$ cat config.mk
export PLATFORM = ihp-sg13g2
export DESIGN_NAME = cfg_shift_slave
export DESIGN_NICKNAME = d
export VERILOG_FILES = /design/src/rtl/cfg_sr_pkg.sv /design/src/rtl/cfg_shift_core.sv /design/src/rtl/cfg_shift_slave.sv
export SDC_FILE = /design/constraint.sdc
export NUM_CORES = 1
export LEC_CHECK = 0
export BUFFER_PORTS_ARGS = -buffer_cell sg13g2_buf_2
export CORE_UTILIZATION = 53
export CTS_CLUSTER_SIZE = 7
export DETAILED_ROUTE_END_ITERATION = 10
export PLACE_DENSITY_LB_ADDON = 0.12
export SLEW_MARGIN = 40
export SYNTH_ARGS = -nofsm -noshare
export SYNTH_HDL_FRONTEND = slang
export SYNTH_SLANG_ARGS = --single-unit
$ cat constraint.sdc
create_clock -name CLK -period 1.3 [get_ports CLK]
set_input_delay 0.26 -clock CLK [delete_from_list [all_inputs] [get_ports CLK]]
set_output_delay 0.26 -clock CLK [all_outputs]
set_load 0.03 [all_outputs]
$ cat src/rtl/cfg_sr_pkg.sv
`default_nettype none
// ============================================================================
//  Module   : cfg_sr_pkg
//  Purpose  : Shared types and helpers for the configuration shift-chain slave.
//             - state_e   : slave FSM states (IDLE, SHIFT, HOLD)
//             - CFG_W_DEF : default configuration word width
//             - cnt_w()   : bit-counter width for a given word width
//  Revision : 1.0 - initial release
// ============================================================================
package cfg_sr_pkg;

  typedef enum logic [1:0] {
    IDLE  = 2'd0,
    SHIFT = 2'd1,
    HOLD  = 2'd2
  } state_e;

  localparam int CFG_W_DEF = 64;

  // Counter must reach FRAME_W+1 (at most CFG_W+2) without wrapping.
  function automatic int cnt_w(input int w);
    return $clog2(w + 3);
  endfunction

endpackage
`default_nettype wire

$ cat src/rtl/cfg_shift_core.sv
`default_nettype none
// ============================================================================
//  Module   : cfg_shift_core
//  Purpose  : Serial shift path, saturating bit counter and parity check for
//             the configuration slave.
//  Ports    : CLK      in   system clock, rising edge
//             RST_N    in   asynchronous active-low reset
//             shift_en in   shift one bit in this cycle
//             clr_cnt  in   clear the bit counter
//             sdi      in   serial data in, MSB first
//             sdo      out  MSB of the shift path (daisy-chain output)
//             data     out  DATA_W data bits of the shift path
//             cnt      out  number of bits shifted, saturating at frame+1
//             par_ok   out  odd parity over {data,parity} holds (1 if no parity)
//  Revision : 1.0 - initial release
// ============================================================================
module cfg_shift_core
  import cfg_sr_pkg::*;
#(
  parameter int DATA_W = CFG_W_DEF,
  parameter int PAR_EN = 0,
  parameter int CNT_W  = cnt_w(DATA_W)
) (
  input  logic              CLK,
  input  logic              RST_N,
  input  logic              shift_en,
  input  logic              clr_cnt,
  input  logic              sdi,
  output logic              sdo,
  output logic [DATA_W-1:0] data,
  output logic [CNT_W-1:0]  cnt,
  output logic              par_ok
);

  // With parity the path carries one extra bit: the last bit shifted in.
  localparam int               PATH_W  = DATA_W + PAR_EN;
  localparam logic [CNT_W-1:0] CNT_SAT = CNT_W'(PATH_W + 1);

  logic [PATH_W-1:0] path_q;
  logic [PATH_W-1:0] path_d;
  logic [CNT_W-1:0]  cnt_q;
  logic [CNT_W-1:0]  cnt_d;

  always_comb begin
    path_d = path_q;
    cnt_d  = cnt_q;
    if (shift_en) begin
      path_d = {path_q[PATH_W-2:0], sdi};
    end
    // Saturation at frame+1 marks "over-length" and prevents wrap-around
    // from ever aliasing back onto a valid count.
    if (clr_cnt) begin
      cnt_d = '0;
    end else if (shift_en && (cnt_q != CNT_SAT)) begin
      cnt_d = cnt_q + 1'b1;
    end
  end

  always_ff @(posedge CLK or negedge RST_N) begin
    if (!RST_N) begin
      path_q <= '0;
      cnt_q  <= '0;
    end else begin
      path_q <= path_d;
      cnt_q  <= cnt_d;
    end
  end

  assign sdo = path_q[PATH_W-1];
  assign cnt = cnt_q;

  generate
    if (PAR_EN != 0) begin : g_par
      assign data   = path_q[PATH_W-1:1];
      assign par_ok = ^path_q;
    end else begin : g_no_par
      assign data   = path_q;
      assign par_ok = 1'b1;
    end
  endgenerate

endmodule
`default_nettype wire

$ cat src/rtl/cfg_shift_slave.sv
`default_nettype none
// ============================================================================
//  Module   : cfg_shift_slave
//  Purpose  : Receiving end of the dynamic/static configuration shift chain.
//             Shifts serial bits into a dynamic register while sel_dyn is
//             high, validates the frame on sel_stat and copies it into the
//             static (shadow) register, then holds while en_fin is high.
//  Options  : `CFG_PARITY_EN - frame carries a trailing odd-parity bit;
//             a bad parity rejects the latch with par_err.
//  Ports    : CLK       in   system clock, rising edge
//             RST_N     in   asynchronous active-low reset
//             sel_dyn   in   shift enable
//             sel_stat  in   latch strobe
//             en_fin    in   dynamic load finished (hold phase)
//             sdi       in   serial data in, MSB first
//             sdo       out  serial data out to next slave
//             dyn_q     out  dynamic shift register contents
//             stat_q    out  static configuration register
//             cfg_valid out  sticky: a latch has been accepted since reset
//             load_ok   out  1-cycle pulse, latch accepted
//             len_err   out  1-cycle pulse, latch rejected on bit count
//             par_err   out  1-cycle pulse, latch rejected on parity
//             busy      out  FSM not in IDLE
//  Revision : 1.0 - initial release
// ============================================================================
module cfg_shift_slave
  import cfg_sr_pkg::*;
#(
  parameter int               CFG_W   = CFG_W_DEF,
  parameter logic [CFG_W-1:0] RST_VAL = '0
) (
  input  logic             CLK,
  input  logic             RST_N,
  input  logic             sel_dyn,
  input  logic             sel_stat,
  input  logic             en_fin,
  input  logic             sdi,
  output logic             sdo,
  output logic [CFG_W-1:0] dyn_q,
  output logic [CFG_W-1:0] stat_q,
  output logic             cfg_valid,
  output logic             load_ok,
  output logic             len_err,
  output logic             par_err,
  output logic             busy
);

`ifdef CFG_PARITY_EN
  localparam int PAR_EN = 1;
`else
  localparam int PAR_EN = 0;
`endif

  localparam int               FRAME_W   = CFG_W + PAR_EN;
  localparam int               CNT_W     = cnt_w(CFG_W);
  localparam logic [CNT_W-1:0] CNT_FRAME = CNT_W'(FRAME_W);

  state_e           state_q;
  logic             shift_en;
  logic             clr_cnt;
  logic [CNT_W-1:0] bit_cnt;
  logic             par_ok;
  logic             len_good;

  // A latch strobe in SHIFT pre-empts shifting in the same cycle.
  assign shift_en = sel_dyn && !en_fin &&
                    ((state_q == IDLE) || ((state_q == SHIFT) && !sel_stat));

  // Leaving HOLD is the only point where the bit count restarts.
  assign clr_cnt  = (state_q == HOLD) && !en_fin && !sel_dyn;

  assign len_good = (bit_cnt == CNT_FRAME);
  assign busy     = (state_q != IDLE);

  cfg_shift_core #(
    .DATA_W (CFG_W),
    .PAR_EN (PAR_EN),
    .CNT_W  (CNT_W)
  ) u_core (
    .CLK      (CLK),
    .RST_N    (RST_N),
    .shift_en (shift_en),
    .clr_cnt  (clr_cnt),
    .sdi      (sdi),
    .sdo      (sdo),
    .data     (dyn_q),
    .cnt      (bit_cnt),
    .par_ok   (par_ok)
  );

  always_ff @(posedge CLK or negedge RST_N) begin
    if (!RST_N) begin
      state_q   <= IDLE;
      stat_q    <= RST_VAL;
      cfg_valid <= 1'b0;
      load_ok   <= 1'b0;
      len_err   <= 1'b0;
      par_err   <= 1'b0;
    end else begin
      load_ok <= 1'b0;
      len_err <= 1'b0;
      par_err <= 1'b0;
      case (state_q)
        IDLE: begin
          if (sel_dyn && !en_fin) begin
            state_q <= SHIFT;
          end
        end
        SHIFT: begin
          if (sel_stat) begin
            state_q <= HOLD;
            if (len_good && par_ok) begin
              stat_q    <= dyn_q;
              load_ok   <= 1'b1;
              cfg_valid <= 1'b1;
            end else if (!len_good) begin
              len_err <= 1'b1;
            end else begin
              par_err <= 1'b1;
            end
          end
        end
        HOLD: begin
          if (!en_fin && !sel_dyn) begin
            state_q <= IDLE;
          end
        end
        default: begin
          state_q <= IDLE;
        end
      endcase
    end
  end

endmodule
`default_nettype wire
==> summary.txt, run 1 <==
Outcome
  – Outcome: finished with violations
  – Failing checks: max-fanout violations

Yosys
  – Seq cells post-synth: 140
  – Syn Inst Count: 334
  – Area leader, netlist: dfrbpq_1
  – Syn nets: 340
  – Synth top area share: 69.2%
  – Post-synthesis sequential area ratio: 69.2%
  – Yosys warns: 1
  – Post-Synthesis Cell Area: 9910 um2
  – Mean Syn Cell Area: 29.7 um2
  – Netlist cell types: 25
  – Largest cells by area after synthesis: dfrbpq_1, mux2_1, buf_8

Finish
  – Commonest non-fill, non-tap cell in the layout: buf_2
  – Fin area: 12600 um2
  – Ant. Diodes: 0
  – Layout Area Growth over Synthesis: 27.1%
  – Commonest cells after routing, fill and taps aside: buf_2, dfrbpq_1, mux2_1
  – Nets: 571
  – Share of layout cells above drive strength 1: 38.3%

Clocking
  – H-tree Lvls: 5
  – Post-CTS Resized: 0
  – Sink Count: 140
  – Clk Latency, worst-skew pair: 0.43 ns
  – Bufs on Longest Clock Path: 3
  – CTS tree: built
  – CTS Buf Count: 49
  – CTS root buf: buf_4
  – Post-CTS Setup Bufs: 0
  – Clk slew on worst S/H paths: 0.04 ns
  – Post-CTS Hold Buffers: 0

Floorplanning
  – Initial core utilization: 54.9%
  – Die area: 29500 um2
  – CORE AREA: 18000 um2
  – Die width: 172 um
  – Tap Cells: 0
  – Die H: 172 um
  – I/O pin cnt: 140
  – Row count: 35

Global routing
  – All-layer global routing usage: 8.01%
  – Vias in the first global route: 3694
  – Pin count of the biggest net entering global routing: 17
  – Initial antenna violation count: 0
  – GRT Residual Overflow: 0
  – First-pass GRT wire length: 26600 um

STA
  – Rel. slew slack: 89.4%
  – RSZ-0062 raised after global routing: no
  – Worst-margin pin slew: 0.265 ns
  – Setup TNS: 0 ns
  – Final setup margin: 0.106 ns
  – Final setup viols: 0
  – Max-fanout violation count: 1
  – Final Skew: 0.00926 ns
  – Final Hold Violating Endpoints: 0
  – Max-slew violation count: 0
  – F_max: 838 MHz
  – Fin crit period: 1.19 ns
  – Final worst-path cycle share: 91.8%

Power and ir drop
  – Leakage: 441 nW
  – Power per standard cell area: 823 nW/um2
  – Worst vdd ir: 7430 uV

Place
  – Routability Congestion: 0.545
  – Post-DP HPWL: 13100 um
  – PortBufs: 138
  – Area post-placement: 11700 um2
  – Place WS: 0.0217 ns

Setup path
  – Startpoint Class: flip-flop
  – Crit path DAT: 1.50 ns
  – Crit Path Max Fanout: 8
  – Critical Path RT: 1.61 ns
  – Critical path class: flip-flop to flip-flop
  – CP Capture Type: flip-flop

Drt
  – Vias per Instance: 5.63
  – Residual DRC count: 0
  – Final WL: 17400 um
  – Iteration-0 DRC Markers: 127
  – Via Count: 3235
  – DRT antenna net count: 0
  – Drt pass-1 iters: 4
  – Routed wire length per instance: 30.3 um

Job
  – Number of max-cap violations: 0

Min path
  – HP Class: input pin to flip-flop
-- sequential cells by signal (all words and copies together), names as in the netlist --
name / flops
u_core.cnt: 7
state_q: 2
load_ok: 1
cfg_valid: 1
len_err: 1
stat_q: 64
u_core.data: 64
-- logic make-up after synthesis --
logic type      count (synthesis)  share of synthesized area, %
mux                           129                          23.6
flops                         140                          69.2
compound gates                  5                         0.494
other cells                     1                        0.0732
xor+xnor                        3                         0.439
simple gates                   36                          3.63
buf+inv                        20                          2.54
-- metal layers --
metal	routed length (um)	share of wire, %	vias up	global-route usage [%]
Metal5	0	0	-	0
Metal3	7960	46	5	13.0
Metal2	9410	54	1460	19.8
Metal1	-	-	1770	-
Metal4	44	0.25	0	0
-- per-stage QoR --
step           utilization [%]  power [mW]  std cells  hold slack (ns)
2_1_floorplan                -        7.01        334            0.273
3_5_place_dp              64.7        7.41        513            0.299
3_3_place_gp              64.6        7.38        512            0.296
6_report                  69.9        10.4        575           0.0386
4_1_cts                   69.8        10.4        574           0.0124
5_1_grt                   69.9        10.7        575          0.00832
-- final cells by class --
class                      instances  area, um2
tie                                1       7.26
clock buffer                      49        856
fill                             766       5440
clock inverter                    12       65.3
multi-input combinational        173       2790
inverter                           3       16.3
sequential                       140       6860
timing repair buffer             197       2000
-- final timing paths --
| check | start | end | slack (ns) | depth (start not counted) |
|---|---|---|---|---|
| max in group asynchronous | RST_N | u_core.data[30]$_DFFE_PN0P_ | 0.59 | 4 |
| min reg2reg | cfg_valid$_DFFE_PN0P_ | cfg_valid$_DFFE_PN0P_ | 0.31 | 1 |
| min | sel_stat | state_q[0]$_DFFE_PN0P_ | 0.04 | 3 |
| max reg2reg | u_core.cnt[2]$_DFFE_PN0P_ | stat_q[7]$_DFFE_PN0P_ | 0.11 | 7 |
| max | u_core.cnt[2]$_DFFE_PN0P_ | stat_q[7]$_DFFE_PN0P_ | 0.11 | 7 |
| min in group asynchronous | RST_N | u_core.data[53]$_DFFE_PN0P_ | 0.22 | 2 |
-- critical path: stages, from the launching register on --
cell,delay (ns)
dfrbpq_1,0.22
or2_1,0.13
or3_1,0.14
nor4_2,0.12
buf_8,0.13
buf_16,0.08
buf_2,0.09
mux2_1,0.16
-- Yosys cell counts, drive strengths merged --
cell    number
nand4        1
xnor2        3
nand2b       5
nor2b        1
nor2         8
nand3b       2
or3          2
and2         2
mux2       129
tielo        1
o21ai        3
or2          3
nand2        1
nor3         6
dfrbpq     140
a21oi        1
or4          2
inv          3
nor4         3
a21o         1
buf         17
-- power breakdown --
| part | internal, mW | switching (mW) | total (mW) |
|---|---|---|---|
| logic | 0.442 | 0.487 | 0.929 |
| registers | 6.21 | 0.194 | 6.40 |
| clock network | 1.85 | 1.19 | 3.04 |
| total | 8.50 | 1.87 | 10.4 |
Note: power is estimated with default switching activity, not from simulation.
==> run 2: changes to the inputs <==
--- a/config.mk
+++ b/config.mk
@@ -6,7 +6,9 @@
 export NUM_CORES = 1
 export LEC_CHECK = 0
 export BUFFER_PORTS_ARGS = -buffer_cell sg13g2_buf_2
-export CORE_UTILIZATION = 53
+export CELL_PAD_IN_SITES_DETAIL_PLACEMENT = 0
+export CELL_PAD_IN_SITES_GLOBAL_PLACEMENT = 1
+export CORE_UTILIZATION = 45
 export CTS_CLUSTER_SIZE = 7
 export DETAILED_ROUTE_END_ITERATION = 10
 export PLACE_DENSITY_LB_ADDON = 0.12
==> run 2 against run 1 <==
The flow still finishes with violations (max-fanout violations). Highest routed layer unchanged. Count of clock-buffer cells in the layout is the same. Critical endpoint is now stat_q[25]$_DFFE_PN0P_. Register-to-register slack got worse by 0.05 ns. Largest power group unchanged. Design area increased by 5.2%. Combinational power is 6.5% higher.
==> summary.txt, run 2 (synthesized netlist as in run 1, its figures left out) <==
Outcome
  – Outcome: finished with violations
  – Failing checks: max-fanout violations

Finish
  – Commonest non-fill, non-tap cell in the layout: buf_2
  – Nets: 569
  – Ant. Diodes: 0
  – Share of layout cells above drive strength 1: 38.4%
  – Commonest cells after routing, fill and taps aside: buf_2, dfrbpq_1, mux2_1
  – Layout Area Growth over Synthesis: 33.7%

Min path
  – HP Class: input pin to flip-flop

Drt
  – Routed wire length per instance: 31.0 um
  – Residual DRC count: 0
  – Highest routed layer: Metal4
  – Iteration-0 DRC Markers: 134
  – Wire length on Metal2: 9370 um
  – Metal3 WL post-DR: 8360 um
  – Vias per Instance: 5.71
  – Drt pass-1 iters: 4
  – Via Count: 3270
  – DRT antenna net count: 0
  – DR WL Metal4: 13 um
  – Final WL: 17700 um

Floorplanning
  – Initial core utilization: 46.7%
  – Die area: 33600 um2
  – Tap Cells: 0
  – Die H: 183 um
  – I/O pin cnt: 140
  – Die width: 183 um
  – CORE AREA: 21200 um2
  – Row count: 38

STA
  – Max-fanout violation count: 1
  – F_max: 801 MHz
  – Final Skew: 0.00461 ns
  – Fin crit period: 1.25 ns
  – WHS: 0.0958 ns
  – Max-slew violation count: 0
  – RSZ-0062 raised after global routing: yes
  – Rel. slew slack: 88.9%
  – Final setup viols: 0
  – Final worst-path cycle share: 96.0%
  – Worst-margin pin slew: 0.279 ns
  – Final Hold Violating Endpoints: 0
  – Final setup margin: 0.0520 ns

Global routing
  – Vias in the first global route: 3818
  – Initial antenna violation count: 0
  – All-layer global routing usage: 7.22%
  – First-pass GRT wire length: 27100 um
  – Pin count of the biggest net entering global routing: 17
  – GRT Residual Overflow: 0

Place
  – Post-DP HPWL: 13100 um
  – Place WS: -0.0564 ns
  – PortBufs: 138
  – Routability Congestion: 0.534

Job
  – Number of max-cap violations: 0

Clocking
  – Clk slew on worst S/H paths: 0.03 ns
  – CTS root buf: buf_8
  – H-tree Lvls: 5
  – Sink Count: 140
  – CTS Buf Count: 49
  – CTS tree: built
  – Post-CTS Hold Buffers: 0
  – Clk Latency, worst-skew pair: 0.37 ns
  – Bufs on Longest Clock Path: 3

Setup path
  – CP Capture Type: flip-flop
  – Crit path DAT: 1.49 ns
  – Critical path class: flip-flop to flip-flop
  – Startpoint Class: flip-flop
  – Critical Path RT: 1.55 ns
  – Crit Path Max Fanout: 8

Power and ir drop
  – Power per standard cell area: 950 nW/um2
  – Leakage: 618 nW
  – Worst vdd ir: 12900 uV
## run 2: final timing paths
check / startpoint / to / slack [ns] / depth (start not counted)
worst min register to register: stat_q[0]$_DFFE_PN0P_ / stat_q[0]$_DFFE_PN0P_ / 0.31 / 1
worst min-delay path: sdi / u_core.data[0]$_DFFE_PN0P_ / 0.1 / 2
max in group asynchronous: RST_N / stat_q[59]$_DFFE_PN0P_ / 0.68 / 3
min in group asynchronous: RST_N / u_core.data[1]$_DFFE_PN0P_ / 0.18 / 1
worst max-delay path: u_core.cnt[1]$_DFFE_PN0P_ / stat_q[25]$_DFFE_PN0P_ / 0.05 / 6
worst max register to register: u_core.cnt[1]$_DFFE_PN0P_ / stat_q[25]$_DFFE_PN0P_ / 0.05 / 6
## run 2: metrics by stage
step	cell area (um2)	std cells	utilization, %	power, mW	TNS [ns]
5_1_grt	13200	573	62.4	13.0	-0.171
6_report	13200	573	62.4	12.6	0
2_1_floorplan	9910	334	-	7.01	0
3_5_place_dp	11600	509	54.8	7.46	-0.885
3_3_place_gp	11600	509	54.8	7.44	-0.0192
4_1_cts	13200	570	62.1	12.7	0
## run 2: layout make-up
type / instances / area (um2)
clock inverters: 12 / 65.3
fillers: 996 / 7990
inverters: 3 / 16.3
tie cells: 1 / 7.26
multi-input cells: 173 / 2790
flip-flops and latches: 140 / 6860
repair buffers: 195 / 2000
clock buffers: 49 / 1500
## run 2: repair_timing
item,in CTS,in global routing
setup endpoints to repair,0,25
gates resized for setup,0,2
setup buffers,0,3
## run 2: power by group
part           internal [mW]  switching (mW)
Sequential              6.23           0.178
Combinational          0.486           0.504
Clock                   3.67            1.52
Total                   10.4            2.20
## run 2: metal layers
metal	up-vias	GRT usage [%]
Metal1	1766	-
Metal2	1502	17.2
Metal3	2	12.2
Metal4	0	0
Metal5	-	0
## run 2: worst max-delay path, cell delays in order (launching register included)
cell	delay, ns
dfrbpq_1	0.19
or2_1	0.12
or3_1	0.15
nor4_2	0.18
buf_4	0.22
buf_8	0.11
mux2_1	0.16
==> run 3: changes to the inputs <==
--- a/config.mk
+++ b/config.mk
@@ -5,10 +5,11 @@
 export SDC_FILE = /design/constraint.sdc
 export NUM_CORES = 1
 export LEC_CHECK = 0
+export ABC_AREA = 1
 export BUFFER_PORTS_ARGS = -buffer_cell sg13g2_buf_2
 export CELL_PAD_IN_SITES_DETAIL_PLACEMENT = 0
 export CELL_PAD_IN_SITES_GLOBAL_PLACEMENT = 1
-export CORE_UTILIZATION = 45
+export CORE_UTILIZATION = 43
 export CTS_CLUSTER_SIZE = 7
 export DETAILED_ROUTE_END_ITERATION = 10
 export PLACE_DENSITY_LB_ADDON = 0.12
==> run 3 against run 2 <==
The run still ends with max-fanout violations unresolved. Sequential power increased by 32%. Register-to-register slack improved by 0.11 ns. Non-clock buffer count grew 18. Critical path type unchanged. Routed wire length rose by 14%. Hold slack got worse by 0.026 ns. Final cell count up 40%. Power increased by 38%. Clock power barely moved. Synthesized cell count increased by 67%. Critical path depth rose by 2. Fmax increased by 10%.
==> summary.txt, run 3 <==
Outcome
  – Outcome: finished with violations
  – Failing checks: max-fanout violations

Place
  – Place WS: 0.0651 ns
  – Post-DP HPWL: 15300 um
  – Routability Congestion: 0.538
  – DP Cell Count: 741
  – PortBufs: 138
  – Area post-placement: 11800 um2

Drt
  – Drt pass-1 iters: 4
  – Final WL: 20300 um
  – Metal3 WL post-DR: 9260 um
  – DR WL Metal4: 78 um
  – Vias per Instance: 5.47
  – Iteration-0 DRC Markers: 192
  – Via Count: 4386
  – Wire length on Metal2: 10900 um
  – Routed wire length per instance: 25.3 um
  – DRT antenna net count: 0
  – Residual DRC count: 0

Yosys
  – Syn Inst Count: 559
  – Mean Syn Cell Area: 18.2 um2
  – Seq cells post-synth: 140
  – Area leader, netlist: dfrbpq_1
  – Syn nets: 565
  – Largest cells by area after synthesis: dfrbpq_1, o21ai_1, nand2_1
  – Yosys warns: 1
  – Synth cell count leaders: dfrbpq_1, nand2_1, o21ai_1
  – Post-synthesis sequential area ratio: 67.4%
  – Ys flop type: dfrbpq_1
  – Post-Synthesis Cell Area: 10200 um2
  – Synth top area share: 67.4%
  – Netlist cell types: 20

Setup path
  – Crit Path Max Fanout: 8
  – Worst path max stage delay: 0.19 ns
  – Critical path class: flip-flop to flip-flop
  – WP buf/inv: 3
  – CP Cell Sequence: nor2_1 > nand2_1 > nor4_2 > nand2_2 > buf_4 > buf_4 > buf_2 > o21ai_1
  – Crit path DAT: 1.37 ns
  – Startpoint Class: flip-flop
  – CP top delay family: simple AND/OR/NAND/NOR gates
  – Critical-path top delay cell: dfrbpq_1
  – CP Capture Type: flip-flop
  – Most used cell, CP: buf_4
  – Critical Path RT: 1.54 ns
  – FF-to-FF setup slack: 0.17 ns

Global routing
  – Initial antenna violation count: 0
  – GRT Residual Overflow: 0
  – Vias in the first global route: 4715
  – First-pass GRT wire length: 31500 um
  – Pin count of the biggest net entering global routing: 17
  – All-layer global routing usage: 7.68%

Finish
  – Multi-input logic area: 2570 um2
  – Commonest cells after routing, fill and taps aside: buf_2, nand2_1, dfrbpq_1
  – Layout Area Growth over Synthesis: 31.8%
  – Nets: 798
  – Share of layout cells above drive strength 1: 28.1%
  – FILL cells: 1232
  – Fin area: 13400 um2
  – Register area: 6860 um2
  – Fin util: 57.9%
  – Post-route insts no fill: 802
  – Commonest non-fill, non-tap cell in the layout: buf_2
  – Ant. Diodes: 0

STA
  – RSZ-0062 raised after global routing: no
  – Final Hold Violating Endpoints: 0
  – F_max: 882 MHz
  – Final Skew: 0.00840 ns
  – Setup TNS: 0 ns
  – Final setup viols: 0
  – Final setup margin: 0.167 ns
  – WHS: 0.0696 ns
  – Final worst-path cycle share: 87.2%
  – Fin crit period: 1.13 ns
  – Rel. slew slack: 90.7%
  – Max-slew violation count: 0
  – Max-fanout violation count: 1
  – Worst-margin pin slew: 0.234 ns

Floorplanning
  – Row count: 40
  – I/O pin cnt: 140
  – Die area: 35600 um2
  – Die H: 189 um
  – Die width: 189 um
  – Initial core utilization: 43.9%
  – CORE AREA: 23200 um2
  – Tap Cells: 0

Clocking
  – CTS tree: built
  – Post-CTS Resized: 0
  – Sink Count: 140
  – CTS root buf: buf_8
  – H-tree Lvls: 5
  – CTS Buf Count: 49
  – Post-CTS Setup Bufs: 0
  – Bufs on Longest Clock Path: 3
  – Clk slew on worst S/H paths: 0.03 ns
  – Clk Latency, worst-skew pair: 0.37 ns
  – Post-CTS Hold Buffers: 0

Job
  – Number of max-cap violations: 0

Power and ir drop
  – Tot Pwr: 17.4 mW
  – Power per standard cell area: 1300 nW/um2
  – Worst vdd ir: 11100 uV
  – Leakage: 707 nW

Min path
  – HP Class: input pin to flip-flop
==> run 3: path summary, 6_finish.rpt <==
| kind | end | cells after the start | startpoint |
|---|---|---|---|
| hold / removal | u_core.data[0]$_DFFE_PN0P_ | 3 | sdi |
| max in group asynchronous | u_core.data[62]$_DFFE_PN0P_ | 3 | RST_N |
| min in group asynchronous | u_core.data[52]$_DFFE_PN0P_ | 1 | RST_N |
| setup reg to reg | stat_q[54]$_DFFE_PN0P_ | 8 | u_core.cnt[2]$_DFFE_PN0P_ |
| hold reg to reg | stat_q[9]$_DFFE_PN0P_ | 2 | stat_q[9]$_DFFE_PN0P_ |
| setup / recovery | stat_q[54]$_DFFE_PN0P_ | 8 | u_core.cnt[2]$_DFFE_PN0P_ |
==> run 3: cells by family (layout without fill, tap and decap cells) <==
| group | count (synthesis) | count (layout) | synth area share (%) |
|---|---|---|---|
| AO/OA/AOI/OAI | 135 | 135 | 12.0 |
| flip-flops | 140 | 140 | 67.4 |
| other | 1 | 1 | 0.0714 |
| buffers and inverters | 108 | 351 | 7.19 |
| AND/OR/NAND/NOR | 175 | 175 | 13.3 |
==> run 3: routing by layer <==
layer	share of wire [%]	GRT usage, %	vias to the layer above
Metal1	-	-	2381
Metal2	54	18.8	1971
Metal3	46	12.6	34
Metal4	0.38	0	0
Metal5	0	0	-
==> run 3: final cells by class <==
| type | instances | area share [%] |
|---|---|---|
| Clock buffer | 49 | 11.2 |
| Clock inverter | 12 | 0.487 |
| Inverter | 77 | 3.15 |
| Multi-Input combinational cell | 310 | 19.2 |
| Sequential cell | 140 | 51.2 |
| Tie cell | 1 | 0.0542 |
| Timing Repair Buffer | 213 | 14.7 |
==> run 3: worst reg2reg max path, stage delays in order, from the launching register on <==
cell and delay, ns:
dfrbpq_1 0.19, nor2_1 0.07, nand2_1 0.09, nor4_2 0.14
nand2_2 0.10, buf_4 0.12, buf_4 0.10, buf_2 0.11
o21ai_1 0.09
==> run 3: where the power goes <==
group	switching [mW]	internal [mW]
clock network	1.55	3.67
registers	0.641	7.84
logic	2.46	1.23
total	4.65	12.7
